`src/rtl/tone_pkg.sv`:
```
// Shared types and constants for the multi-channel PWM tone mixer.
package tone_pkg;

  typedef enum logic {CH_IDLE, CH_PLAY} ch_state_t;

  // Half-period counts in clk cycles for a 50 MHz clock.
  typedef logic [18:0] note_t;
  localparam note_t DNOTEL = 19'd170265; // D3
  localparam note_t ENOTE  = 19'd151685; // E3
  localparam note_t FNOTE  = 19'd143172; // F3
  localparam note_t GNOTE  = 19'd127551; // G3
  localparam note_t ANOTE  = 19'd113636; // A3
  localparam note_t BNOTE  = 19'd101239; // B3
  localparam note_t CNOTE  = 19'd95556;  // C4
  localparam note_t DNOTE  = 19'd85131;  // D4
  localparam note_t LOW    = 19'd454545; // 55 Hz game-over drone

  // 1 ms duration tick at 50 MHz.
  localparam int unsigned DEFAULT_TICK_DIV = 50000;

endpackage

```
`src/rtl/tone_channel.sv`:
```
// One tone voice: accepts a note over valid/ready, plays a square wave
// for a number of duration ticks, then returns to idle.
module tone_channel
  import tone_pkg::*;
#(
  parameter int unsigned PERIOD_W = 19,
  parameter int unsigned DUR_W    = 8
) (
  input  logic                clk,
  input  logic                nrst,
  input  logic                enable,
  input  logic                tick,
  input  logic                req_valid,
  output logic                req_ready,
  input  logic [PERIOD_W-1:0] req_period,
  input  logic [DUR_W-1:0]    req_dur,
  output logic                busy,
  output logic                level
);

  ch_state_t           state, state_next;
  logic [PERIOD_W-1:0] period;
  logic [PERIOD_W-1:0] phase;
  logic [DUR_W-1:0]    dur;
  logic                load;
  logic                done;

  // A zero-duration request is accepted but consumed as a no-op.
  assign load = req_valid && req_ready && (req_dur != '0);
  // tick already carries enable, so a frozen channel never finishes.
  assign done = (state == CH_PLAY) && tick && (dur == DUR_W'(1));

  // State register.
  always_ff @(posedge clk or negedge nrst) begin
    if (!nrst) state <= CH_IDLE;
    else       state <= state_next;
  end

  // Next-state logic.
  always_comb begin
    state_next = state;
    case (state)
      CH_IDLE: if (load) state_next = CH_PLAY;
      CH_PLAY: if (done) state_next = CH_IDLE;
      default: state_next = CH_IDLE;
    endcase
  end

  // Handshake and status outputs.
  always_comb begin
    req_ready = (state == CH_IDLE) && enable;
    busy      = (state == CH_PLAY);
  end

  // Note datapath: phase/level square wave and remaining duration.
  always_ff @(posedge clk or negedge nrst) begin
    if (!nrst) begin
      period <= '0;
      phase  <= '0;
      dur    <= '0;
      level  <= 1'b0;
    end else if (load) begin
      period <= req_period;
      dur    <= req_dur;
      phase  <= '0;
      level  <= 1'b0;
    end else if ((state == CH_PLAY) && enable) begin
      if (done) begin
        phase <= '0;
        level <= 1'b0;
      end else begin
        if (tick) dur <= dur - DUR_W'(1);
        if (period == '0) begin
          phase <= '0;
          level <= 1'b0;
        end else if (phase == period - PERIOD_W'(1)) begin
          phase <= '0;
          level <= ~level;
        end else begin
          phase <= phase + PERIOD_W'(1);
        end
      end
    end
  end

endmodule

```
`src/rtl/pwm_tone_mixer.sv`:
```
// Multi-channel tone generator: shared duration prescaler, NUM_CH tone
// channels, and a popcount PWM mixer driving one speaker pin.
module pwm_tone_mixer
  import tone_pkg::*;
#(
  parameter int unsigned NUM_CH   = 2,
  parameter int unsigned PERIOD_W = 19,
  parameter int unsigned DUR_W    = 8,
  parameter int unsigned TICK_DIV = DEFAULT_TICK_DIV
) (
  input  logic                       clk,
  input  logic                       nrst,
  input  logic                       enable,
  input  logic                       mute,
  input  logic [NUM_CH-1:0]          req_valid,
  output logic [NUM_CH-1:0]          req_ready,
  input  logic [NUM_CH*PERIOD_W-1:0] req_period,
  input  logic [NUM_CH*DUR_W-1:0]    req_dur,
  output logic [NUM_CH-1:0]          busy,
  output logic                       tick_o,
  output logic                       out
);

  localparam int unsigned CNT_W = $clog2(TICK_DIV);
  localparam int unsigned SUM_W = $clog2(NUM_CH + 1);

  logic [CNT_W-1:0]  cnt;
  logic              tick;
  logic [NUM_CH-1:0] level;
  logic [SUM_W-1:0]  sum;
  logic [SUM_W-1:0]  carrier;

  // Duration prescaler: 0..TICK_DIV-1, frozen while disabled.
  always_ff @(posedge clk or negedge nrst) begin
    if (!nrst) begin
      cnt <= '0;
    end else if (enable) begin
      if (cnt == CNT_W'(TICK_DIV - 1)) cnt <= '0;
      else                             cnt <= cnt + CNT_W'(1);
    end
  end

  assign tick   = enable && (cnt == CNT_W'(TICK_DIV - 1));
  assign tick_o = tick;

  for (genvar g = 0; g < NUM_CH; g++) begin : g_ch
    tone_channel #(
      .PERIOD_W (PERIOD_W),
      .DUR_W    (DUR_W)
    ) u_ch (
      .clk        (clk),
      .nrst       (nrst),
      .enable     (enable),
      .tick       (tick),
      .req_valid  (req_valid[g]),
      .req_ready  (req_ready[g]),
      .req_period (req_period[g*PERIOD_W +: PERIOD_W]),
      .req_dur    (req_dur[g*DUR_W +: DUR_W]),
      .busy       (busy[g]),
      .level      (level[g])
    );
  end

  // Count of channels currently driving a high level.
  always_comb begin
    sum = '0;
    for (int unsigned i = 0; i < NUM_CH; i++) begin
      sum = sum + SUM_W'(level[i]);
    end
  end

  // PWM carrier 0..NUM_CH-1; stays at 0 when NUM_CH is 1.
  always_ff @(posedge clk or negedge nrst) begin
    if (!nrst) begin
      carrier <= '0;
    end else if (enable) begin
      if (carrier == SUM_W'(NUM_CH - 1)) carrier <= '0;
      else                               carrier <= carrier + SUM_W'(1);
    end
  end

  // Registered speaker output.
  always_ff @(posedge clk or negedge nrst) begin
    if (!nrst) out <= 1'b0;
    else       out <= (carrier < sum) && enable && !mute;
  end

endmodule

```
`config.mk`:
```
export PLATFORM = ihp-sg13g2
export DESIGN_NAME = pwm_tone_mixer
export DESIGN_NICKNAME = d
export VERILOG_FILES = /design/src/rtl/tone_pkg.sv /design/src/rtl/tone_channel.sv /design/src/rtl/pwm_tone_mixer.sv
export SDC_FILE = /design/constraint.sdc
export NUM_CORES = 1
export LEC_CHECK = 0
export ABC_AREA = 1
export BUFFER_PORTS_ARGS = -buffer_cell sg13g2_buf_2
export CORE_MARGIN = 22
export CORE_UTILIZATION = 45
export DETAILED_ROUTE_END_ITERATION = 6
export PLACE_DENSITY = 0.69
export SLEW_MARGIN = 15
export SYNTH_ARGS = -nofsm -noshare
export SYNTH_HDL_FRONTEND = slang
export SYNTH_HIERARCHICAL = 1
export SYNTH_SLANG_ARGS = --single-unit
```
`constraint.sdc`:
```
create_clock -name clk -period 1.8 [get_ports clk]
set_input_delay 0.27 -clock clk [delete_from_list [all_inputs] [get_ports clk]]
set_output_delay 0.27 -clock clk [all_outputs]
set_load 0.005 [all_outputs]
```
# --- After elaboration in Yosys (flattened, before gate mapping) ---
# Index checks and enable logic that the tools add are counted.
totals:
  out_inout_bits: 6
  word_cells: 101
  reg_bits: 115
  inputBits: 60
op_classes:
  n_lt_le_gt_ge: 1
  n_addsub: 9
  muxes: 36
  bitwise: 4
  n_eq_ne: 8
  n_reduce_logical: 30
op_table:
  columns: ["operator", "count"]
  rows:
  - ["two-way mux 19 bit", 10]
  - ["two-way mux 8 bit", 8]
  - ["adder 19 x 1 -> 19 bit (second input constant)", 2]
  - ["== test 19 bit", 2]
  - ["zero test 19 bit", 2]
  - ["subtractor 19 x 1 -> 19 bit (second input constant)", 2]
  - ["adder 16 x 1 -> 16 bit (second input constant)", 1]
  - ["== test 16 bit (second input constant)", 1]
  - ["== test 8 x 1 -> 1 bit (second input constant)", 2]
  - ["two-way mux 16 bit", 1]
  - ["nonzero test 8 bit", 2]
  - ["subtractor 8 x 1 -> 8 bit (second input constant)", 2]
  - ["logical AND 1 bit", 15]
  - ["two-way mux 1 bit", 14]
  - ["nonzero test 2 bit", 4]
  - ["nonzero test 4 bit", 2]
  - ["AND reduction 3 bit", 2]
  - ["!= test 2 x 1 -> 1 bit (second input constant)", 2]
  - ["inverter 1 bit", 4]
  - ["one-hot mux 1 bit (2 select lines)", 2]
  - ["AND reduction 2 bit", 2]
  - ["adder 1 x 1 -> 2 bit", 1]
  - ["adder 2 x 1 -> 2 bit (second input constant)", 1]
  - ["== test 2 x 1 -> 1 bit (second input constant)", 1]
  - ["other kinds (3)", 3]

# --- Longest topological paths before layout ---
# Gate-level depths: netlist of the first run.
depth:
  ltp_word: 7
  ltp_mapped: 23
  mapped_depth_nobuf: 22

# --- By module ---
# Netlist of the first run, hierarchy kept.
by_module_without_submodules:
  columns: ["module", "cells_each", "instances", "area_each_um2", "seq_area_each_um2"]
  rows:
  - ["tone_channel", 373, 2, 5187.3, 2351.5]
  - ["pwm_tone_mixer", 92, 1, 1585.8, 930.8]

# --- Worst setup path before layout of the first run ---
# No wires, ideal clock.
synth_timing:
  path_type: "register to register"
  start: "reg g_ch[0].u_ch.period[1]"
  end: "reg g_ch[0].u_ch.phase[8]"
  slack_ns: -0.108
  path_stages_with_launch: 18
  setup_ns: 0.120
  n_path_buf: 1
  synth_period_minus_slack_ns: 1.908
  t_arrival_ns: 1.787
  required_ns: 1.680
  cell_sequence: "dfrbpq_1 -> nor2_2 -> nand4_1 -> nor3_2 -> nand4_1 -> nor3_2 -> nand4_1 -> nor2_2 -> nand3_1 -> nand3_1 -> nand2_1 -> nor2_1 -> nand2_1 -> nand2_2 -> nand2_2 -> inv_8 -> buf_16 -> nor2_2"
synth_between:
  elab_chain_cells: 7
  elab_cells_between_ends: 8
  classes_between: "1 x add/sub; 1 x eq/ne; 5 x mux; 1 x reduce/logical"
synth_lines:
  columns: ["element", "line_no", "rtl"]
  rows:
  - ["start, declared", "tone_channel.sv:22", "logic [PERIOD_W-1:0] period;"]
  - ["start signal, assigned", "tone_channel.sv:63", "period <= req_period;"]
  - ["subtractor 19 x 1 -> 19 bit", "tone_channel.sv:76", "end else if (phase == period - PERIOD_W'(1)) begin"]
  - ["== test 19 bit", "tone_channel.sv:76", null]
  - ["two-way mux 19 bit", "tone_channel.sv:76", null]
  - ["two-way mux 19 bit *", "tone_channel.sv:73", "if (period == '0) begin"]
  - ["two-way mux 19 bit *", "tone_channel.sv:68", "if (done) begin"]
  - ["two-way mux 19 bit *", "tone_channel.sv:67", "end else if ((state == CH_PLAY) && enable) begin"]
  - ["two-way mux 19 bit *", "tone_channel.sv:62", "end else if (load) begin"]
  - ["end signal, assigned", "tone_channel.sv:80", "phase <= phase + PERIOD_W'(1);"]
  - ["end, declared", "tone_channel.sv:23", "logic [PERIOD_W-1:0] phase;"]
# Every way passes the cells marked *; elsewhere a longest branch is shown, timed or not. The select of a mux whose other input is x is not followed.
# A chain may end at the register's enable or synchronous reset.

# --- Worst setup path in the final report of the first run ---
layout_timing:
  start: "reg g_ch[1].u_ch.period[1]"
  end: "reg g_ch[1].u_ch.phase[1]"
layout_between:
  elab_chain_cells: 7
  elab_cells_between_ends: 8
  classes_between: "1 x add/sub; 1 x eq/ne; 5 x mux; 1 x reduce/logical"
layout_lines:
  columns: ["element", "line_no"]
  rows:
  - ["start, declared", "tone_channel.sv:22"]
  - ["start signal, assigned", "tone_channel.sv:63"]
  - ["subtractor 19 x 1 -> 19 bit", "tone_channel.sv:76"]
  - ["== test 19 bit", "tone_channel.sv:76"]
  - ["two-way mux 19 bit", "tone_channel.sv:76"]
  - ["two-way mux 19 bit *", "tone_channel.sv:73"]
  - ["two-way mux 19 bit *", "tone_channel.sv:68"]
  - ["two-way mux 19 bit *", "tone_channel.sv:67"]
  - ["two-way mux 19 bit *", "tone_channel.sv:62"]
  - ["end signal, assigned", "tone_channel.sv:80"]
  - ["end, declared", "tone_channel.sv:23"]
# Marks and branches as above.

==> summary.txt, run 1 <==
dominant synthesized flop cell: dfrbpq_1
peak supply drop: 9.12 mV
violated checks: max-fanout violations, negative setup slack
Rows: 42
status: finished with violations
pin count of the biggest net entering global routing: 17
Initial DRC Count: 215
clk sink count: 115
Clock Latency Late Sink: 0.37 ns
# Max-Cap Violations: 0
global-route wire length before repair: 35.4 mm
post-synth top area share: 0.471
core footprint: 25800 um2
die span in x: 207 um
CP arrival: 2.25 ns
Tmin final: 2.00 ns
Hold WS: 0.0540 ns
starting density of the core: 0.463
most frequent cell after synthesis: nand2_1
Die Span Y: 207 um
WL final: 21.6 mm
r2r setup slk: -0.20 ns
library cells used by synthesis: 28
Cells after Synth: 838
critical path's largest stage delay: 0.19 ns
crit share post-route: 1.11
wire length per cell: 19.4 um
final worst slack: -0.197 ns
H-tree depth: 5
number of port buffers: 65
CTS tree: done
final net count: 1163
io pins: 66
Syn. warnings: 5
post-route ant nets: 0
Setup Viol. Count Final: 40
source of the worst hold timing path: mute
number of diodes: 0
vias per inst: 5.22
root buffer cell: buf_8
hold bufs inserted after CTS: 0
TritonRoute pass-1 iters: 4
clk slew on worst S/H paths: 0.02 ns
drc violations: 0
register area share after synthesis: 0.471
Pleak: 0.750 uW
Reg2Reg Depth: 19
Crit Path Category: register to register
crit-path most repeated cell: nand2_1
total power: 8680 uW
initial antenna violation count: 0
RR Endpoint: g_ch[1].u_ch/phase[1]
placed cell count: 1042
pre-CTS setup slack: -0.209 ns
worst r2r src: g_ch[1].u_ch/period[1]
Synth top cells by count: nand2_1, dfrbpq_1, inv_1
area grow syn2layout: 29.4%
Hold Vio Cnt, Final: 0
clock skew: 0.00595 ns
RD Place Congestion: 0.515
post-synthesis instance area: 12000 um2
min-delay worst type: input pin to register
RSZ-0062 raised after global routing: true
setup_tns: -7.40 ns
n_taps: 0
Die Area: 42900 um2
WHS Endpoint: out
P per Cell Area: 561 nW/um2
max-fanout violation count: 1
Synth Area per Inst: 14.3 um2
Worst-Margin Slew: 0.342 ns
max-slew violations: 0
hpwl dp: 16.3 mm
vias in the first global route: 5989
total congestion overflow: 0
Critical Path RT: 2.05 ns
worst-path cell chain: nor2_2 > nand4_1 > nor3_2 > nand4_1 > nor3_2 > nand3_1 > nor2_1 > nand2b_1 > nand2_1 > nand2_1 > nand2_1 > nand3_1 > nor2b_1 > nand2_1 > nand2_2 > nand2_2 > inv_8 > buf_16 > nor2_2
Slowest cell on crit path: nand4_1
fmax: 501 MHz
fillers: 1409
Non-Filler Instances: 1114
crit start category: register
Synth area leader: dfrbpq_1
Max-slew headroom: 0.864
cell count of the worst hold path: 2
clk buf depth: 3
CTS buffer count: 49
critical path fanouts, max: 8
share of cells above drive strength 1: 0.191
Synth area leaders: dfrbpq_1, nand2_1, xnor2_1
gr usage total: 0.0701
Crit. End Element: register
Yosys reg bits: 115
vias: 5816
synthesized net count: 898
per-layer routing:
layer / vias to the layer above / routed length, um / track usage
Metal2: 2441 / 12300 / 0.180
Metal5: - / 0 / 0
Metal1: 3314 / - / -
Metal3: 61 / 8990 / 0.109
Metal4: 0 / 341 / 0
critical path: cells and delay by family, from the launching register on:
kind	cells	cell delay, ns
and+or+nand+nor	17	1.57
buffers and inverters	2	0.14
DFF	1	0.18
cells by family (layout without fill, tap and decap cells):
kind of cell           Yosys count  in the layout  share of synthesized area
buffers and inverters          132            408                     0.0708
XOR/XNOR                        61             61                     0.0740
flip-flops                     115            115                      0.471
AO/OA/AOI/OAI                   96             96                     0.0740
AND/OR/NAND/NOR                424            424                      0.295
multiplexers                    10             10                     0.0155
worst max path at each step:
stage	start	endpoint	slack, ns
floorplan	g_ch[0].u_ch/period[1]	g_ch[0].u_ch/phase[8]	-0.09
global placement	g_ch[1].u_ch/period[1]	g_ch[1].u_ch/phase[1]	-0.14
detailed placement	g_ch[1].u_ch/period[1]	g_ch[1].u_ch/level	-0.21
CTS	g_ch[1].u_ch/period[1]	g_ch[1].u_ch/phase[7]	-0.20
global route	g_ch[0].u_ch/period[0]	g_ch[0].u_ch/level	-0.45
finish	g_ch[1].u_ch/period[1]	g_ch[1].u_ch/phase[1]	-0.20
power by group:
part / switching (uW) / total (uW) / internal [uW]
Clock: 1030 / 3680 / 2650
Combinational: 521 / 981 / 460
Sequential: 143 / 4020 / 3870
Total: 1700 / 8680 / 6980
flip-flops by register name, summed over array words and instances, names as in the netlist:
name / cells
carrier: 2
out: 1
g_ch.u_ch/period: 38
g_ch.u_ch/phase: 38
g_ch.u_ch/dur: 16
g_ch.u_ch/level: 2
cnt: 16
g_ch.u_ch/busy: 2
what timing repair did:
action | in CTS | in global routing
setup buffers | 6 | 4
endpoints found under the hold margin | 0 | 0
pin swaps | 10 | 2
setup endpoints to repair | 40 | 51
gates resized for setup | 27 | 12
per-stage QoR:
| stage | utilization | instance area, um2 |
|---|---|---|
| after floorplan | - | 12000 |
| after global placement | 0.526 | 13600 |
| after detailed placement | 0.526 | 13600 |
| after CTS | 0.595 | 15400 |
| after global routing | 0.599 | 15500 |
| final | 0.599 | 15500 |
cells in the final DEF, fill, tap and decap left out, types with 30 or more instances in the layout:
| master | instances |
|---|---|
| dfrbpq_1 | 111 |
| buf_2 | 74 |
| nor2_1 | 84 |
| nand2_1 | 163 |
| a21oi_1 | 60 |
| nand3_1 | 48 |
| buf_8 | 35 |
| nor2_2 | 48 |
| inv_1 | 126 |
| o21ai_1 | 30 |
| buf_1 | 146 |
| xnor2_1 | 54 |
final cells by class:
cell class | instances | area, um2 | area share
sequential | 115 | 5640 | 0.364
clock buffer | 49 | 1500 | 0.0972
timing repair buffer | 228 | 1990 | 0.128
inverter | 118 | 673 | 0.0435
clock inverter | 13 | 70.8 | 0.00457
multi-input combinational | 591 | 5600 | 0.362
Note: power is estimated with default switching activity, not from simulation.
==> inputs of run 2 (changes only) <==
SYNTH_HIERARCHICAL = default   (was 1)
==> summary.txt, run 2 <==
number of port buffers: 65
CP arrival: 2.34 ns
post-synth top area share: 0.470
Initial DRC Count: 229
Crit Path Category: register to register
placed cell area: 13400 um2
Die Span Y: 207 um
crit-path most repeated cell: nand2_2
min-delay worst type: input pin to register
vias in the first global route: 6046
Reg power frac: 0.469
gr usage total: 0.0696
# Max-Cap Violations: 0
Setup crit start: g_ch[0].u_ch.period[0]
Hold Vio Cnt, Final: 0
clk buf depth: 3
delay-heaviest family, CP: simple AND/OR/NAND/NOR gates
Clock Latency Late Sink: 0.36 ns
most common library cell in the layout ignoring fill and taps: nand2_1
clk sink count: 115
switching power: 1680 uW
root buffer cell: buf_8
Pleak: 0.794 uW
r2r setup slk: -0.30 ns
combinational share of power: 0.103
synthesized net count: 908
worst-path cell chain: nor2_2 > nand4_1 > nor3_2 > buf_1 > nand4_1 > buf_2 > nor3_2 > nand3_1 > buf_1 > nand2_1 > xnor2_1 > nor2b_1 > nand3_1 > nor2b_2 > nand2_2 > nand2_2 > nand2_2 > inv_8 > buf_16 > nor2_1
dominant synthesized flop cell: dfrbpq_1
placed cell count: 1020
peak supply drop: 10.6 mV
Non-Filler Instances: 1099
Metal4 WL: 804 um
fillers: 1461
Yosys reg bits: 115
area grow syn2layout: 28.2%
final net count: 1147
die span in x: 207 um
Synth Area per Inst: 14.1 um2
register area share after synthesis: 0.470
pin count of the biggest net entering global routing: 17
Synth top cells by count: nand2_1, dfrbpq_1, inv_1
CTS tree: done
number of diodes: 0
hpwl dp: 16.4 mm
Metal3 WL post-DR: 8.97 mm
crit share post-route: 1.17
clk slew on worst S/H paths: 0.02 ns
status: finished with violations
max-fanout violation count: 1
n_taps: 0
most frequent cells in the layout: nand2_1, buf_1, inv_1
cell count of the worst hold path: 3
TritonRoute pass-1 iters: 5
CTS buffer count: 49
drc violations: 0
most frequent cell after synthesis: nand2_1
post-synthesis instance area: 12000 um2
Rows: 43
top flop regs: g_ch.u_ch.period: 38 flops, g_ch.u_ch.phase: 38 flops
crit start category: register
Clock power frac: 0.429
vias: 5995
Max-slew headroom: 0.901
share of cells above drive strength 1: 0.197
Tmin final: 2.10 ns
Slowest cell on crit path: dfrbpq_2
RD Place Congestion: 0.496
Final Instance Area: 15400 um2
Reg2Reg Depth: 20
WHS Endpoint: g_ch[0].u_ch.period[2]
setup_tns: -8.90 ns
Critical Path RT: 2.04 ns
Synth area leaders: dfrbpq_1, nand2_1, xnor2_1
final worst slack: -0.300 ns
internal power: 6940 uW
pre-CTS setup slack: -0.307 ns
WL Metal2: 12.0 mm
critical path's largest stage delay: 0.18 ns
RSZ-0062 raised after global routing: true
Cells after Synth: 848
clock skew: 0.00612 ns
library cells used by synthesis: 31
core footprint: 26400 um2
initial antenna violation count: 0
RR Endpoint: g_ch[0].u_ch.phase[13]
Setup Viol. Count Final: 40
starting density of the core: 0.453
Buf/Inv on CP: 5
H-tree depth: 5
vias per inst: 5.45
critical path fanouts, max: 8
P per Cell Area: 560 nW/um2
Crit. End Element: register
io pins: 66
global-route wire length before repair: 35.4 mm
WL final: 21.8 mm
wire length per cell: 19.8 um
Sw Ratio: 0.194
post-route ant nets: 0
source of the worst hold timing path: req_period[2]
Worst-Margin Slew: 0.247 ns
fmax: 476 MHz
total congestion overflow: 0
Die Area: 43000 um2
violated checks: max-fanout violations, negative setup slack
max-slew violations: 0
Syn. warnings: 1
fin util: 0.581
Synth area leader: dfrbpq_1
worst r2r src: g_ch[0].u_ch.period[0]
run 2: cell types whose count changed in the layout (fill, tap and decap cells not counted), moves of 6 or more:
| cell | before | now |
|---|---|---|
| nand2_1 | 163 | 172 |
| inv_1 | 126 | 120 |
| buf_1 | 146 | 123 |
| nor3_1 | 8 | 14 |
| o21ai_1 | 30 | 48 |
| nand2_2 | 13 | 19 |
| a21oi_1 | 60 | 41 |
| nor2_1 | 84 | 77 |
| nand3_1 | 48 | 58 |
run 2: repair_timing:
| item | 4_1_cts | 5_1_grt |
|---|---|---|
| pin swaps | 18 | 14 |
| setup buffers | 15 | 6 |
| resized for setup | 25 | 16 |
| hold buffers | 0 | 0 |
| endpoints found under the setup margin | 40 | 40 |
run 2: per-stage QoR:
stage          power [uW]  hold slack, ns
2_1_floorplan        4620           0.246
3_3_place_gp         4890           0.261
3_5_place_dp         4910           0.260
4_1_cts              8650          0.0528
5_1_grt              8940          0.0486
6_report             8620          0.0719
run 2: cell families after synthesis:
kind of cell / Yosys count / synth area share
AO/OA/AOI/OAI: 97 / 0.0752
flip-flops: 115 / 0.470
multiplexers: 7 / 0.0107
AND/OR/NAND/NOR: 438 / 0.302
XOR/XNOR: 57 / 0.0690
buffers and inverters: 134 / 0.0738
run 2: per-layer routing:
layer | part of all wire | track usage
Metal2 | 0.55 | 0.181
Metal3 | 0.41 | 0.106
Metal4 | 0.037 | 0
Metal5 | 0.0017 | 0
run 2: area by class of cell:
class                           count  area, um2  share of cell area
Clock buffer                       50       1510              0.0983
Clock inverter                     13       70.8             0.00460
Timing Repair Buffer              209       1910               0.124
Inverter                          113        648              0.0421
Multi-Input combinational cell    599       5590               0.364
Sequential cell                   115       5640               0.367
run 2: power groups by stage:
stage                     clock [uW]  combinational [uW]  sequential, uW
final                           3690                 884            4040
after global routing            3870                 990            4070
after CTS                       3730                 878            4040
after detailed placement           0                 851            4060
after global placement             0                 831            4060
after floorplan                    0                 607            4020
run 2: worst max path at each step:
stage	to	slack [ns]	cells after the start
finish	g_ch[0].u_ch.phase[13]	-0.30	20
floorplan	g_ch[1].u_ch.phase[18]	-0.10	17
detailed placement	g_ch[0].u_ch.phase[2]	-0.31	20
global route	g_ch[0].u_ch.phase[10]	-0.52	20
global placement	g_ch[0].u_ch.phase[3]	-0.27	20
CTS	g_ch[0].u_ch.phase[13]	-0.30	22
run 2: worst register-to-register path: cells and delay by family, from the launching register on:
family	cells	stage delay (ns)
simple gates	14	1.25
xor+xnor	1	0.09
flops	1	0.18
buf+inv	5	0.46
==> inputs of run 3 (changes only) <==
PLACE_DENSITY = 0.64   (was 0.69)
SYNTH_HIERARCHICAL = 1   (was default)
==> summary.txt, run 3 (synthesis gave the netlist of run 1 again) <==
Critical Path RT: 2.05 ns
post-route ant nets: 0
fillers: 1419
Initial DRC Count: 210
die span in x: 207 um
final worst slack: -0.243 ns
Pleak: 0.736 uW
core footprint: 25800 um2
Crit Path Category: register to register
fmax: 490 MHz
peak supply drop: 30.1 mV
max-slew violations: 0
root buffer cell: buf_8
Clock Latency Late Sink: 0.37 ns
wire length per cell: 19.0 um
gr usage total: 0.0698
Max-slew headroom: 0.889
number of port buffers: 65
Buf/Inv on CP: 4
total congestion overflow: 0
CTS buffer count: 49
pre-CTS setup slack: -0.259 ns
Hold Vio Cnt, Final: 0
WL final: 21.5 mm
H-tree depth: 5
RD Place Congestion: 0.517
status: finished with violations
clk sink count: 115
Tmin final: 2.04 ns
TritonRoute pass-1 iters: 4
vias per inst: 5.22
critical path's largest stage delay: 0.20 ns
global-route wire length before repair: 35.4 mm
CP arrival: 2.29 ns
area grow syn2layout: 30.5%
share of cells above drive strength 1: 0.194
min-delay worst type: input pin to register
Die Area: 42900 um2
hpwl dp: 16.1 mm
# Max-Cap Violations: 0
starting density of the core: 0.463
Final Instance Area: 15600 um2
initial antenna violation count: 0
clk slew on worst S/H paths: 0.02 ns
critical path fanouts, max: 5
number of diodes: 0
vias in the first global route: 6178
fin util: 0.604
crit share post-route: 1.13
violated checks: max-fanout violations, negative setup slack
top flop regs: g_ch.u_ch/period: 38 flops, g_ch.u_ch/phase: 38 flops
Setup Viol. Count Final: 40
delay-heaviest family, CP: simple AND/OR/NAND/NOR gates
most common library cell in the layout ignoring fill and taps: buf_1
most frequent cells in the layout: buf_1, nand2_1, inv_1
Slowest cell on crit path: nand4_1
io pins: 66
clk buf depth: 3
Crit. End Element: register
worst-path cell chain: nor2_2 > nand4_1 > buf_2 > nor3_2 > nand4_1 > nor3_2 > nand4_1 > buf_2 > nor2_2 > nand3_1 > nand3_1 > nand2_1 > nor2_1 > nand2_1 > nand2_2 > nand2_2 > inv_8 > buf_1 > nor2_2
pin count of the biggest net entering global routing: 17
Worst-Margin Slew: 0.278 ns
RSZ-0062 raised after global routing: true
crit start category: register
n_taps: 0
CTS tree: done
drc violations: 0
Rows: 42
clock skew: 0.00902 ns
vias: 5897
Die Span Y: 207 um
max-fanout violation count: 1
P per Cell Area: 555 nW/um2
placed cell area: 13700 um2
final net count: 1179
==> run 3: changes by cell type in the layout (fill, tap and decap cells not counted), moves of 6 or more <==
cell / change
a21oi_1: +19
buf_1: +38
nand2_1: -13
nand3_1: -10
nor2_1: +6
nor2_2: +6
nor3_1: -6
nor4_1: +6
o21ai_1: -18
==> run 3: metrics by stage <==
stage,hold WS [ns],instances,TNS [ns],total power (uW)
after floorplan,0.248,838,-2.19,4620
after detailed placement,0.265,1051,-9.04,4940
after global routing,0.0418,1130,-17.54,9000
after global placement,0.261,1051,-6.88,4920
after CTS,0.00536,1124,-7.78,8700
final,0.0810,1130,-8.64,8670
==> run 3: worst reg2reg max path, stage by stage (launching register included) <==
cell	delay, ns
dfrbpq_2	0.18
nor2_2	0.07
nand4_1	0.09
buf_2	0.11
nor3_2	0.10
nand4_1	0.20
nor3_2	0.12
nand4_1	0.11
buf_2	0.12
nor2_2	0.06
nand3_1	0.17
nand3_1	0.09
nand2_1	0.06
nor2_1	0.06
nand2_1	0.07
nand2_2	0.04
nand2_2	0.09
inv_8	0.06
buf_1	0.09
nor2_2	0.03
==> run 3: worst paths after layout <==
kind | startpoint | endpoint | slack, ns | cells after the start
max | g_ch[1].u_ch/period[1] | g_ch[1].u_ch/phase[15] | -0.24 | 19
min | req_period[13] | g_ch[0].u_ch/period[13] | 0.08 | 3
max reg2reg | g_ch[1].u_ch/period[1] | g_ch[1].u_ch/phase[15] | -0.24 | 19
min reg2reg | cnt[12] | cnt[12] | 0.28 | 1
max in group asynchronous | nrst | g_ch[1].u_ch/period[8] | 1.09 | 3
min in group asynchronous | nrst | g_ch[1].u_ch/phase[1] | 0.30 | 2
==> run 3: cell type report <==
class / count / area [um2] / share of cell area
Sequential cell: 115 / 5640 / 0.361
Multi-Input combinational cell: 591 / 5610 / 0.359
Timing Repair Buffer: 244 / 2110 / 0.135
Clock buffer: 49 / 1500 / 0.0964
Inverter: 118 / 675 / 0.0432
Clock inverter: 13 / 70.8 / 0.00453
==> run 3: metal layers <==
metal   wire length, um  track usage  vias up
Metal1                -            -     3341
Metal3             9010        0.109       68
Metal4              278            0        0
Metal2            12200        0.178     2488
Metal5                0            0        -
==> run 3: repair_timing <==
item	CTS	global route
endpoints found under the setup margin	40	50
hold buffers	0	1
pin swaps	6	5
endpoints found under the hold margin	0	1
setup buffers	11	5
gates resized for setup	32	12
==> run 3: power breakdown <==
part / total, uW / internal [uW] / switching (uW)
sequential: 4020 / 3870 / 142
clock: 3680 / 2650 / 1030
combinational: 971 / 466 / 505
total: 8670 / 6990 / 1680
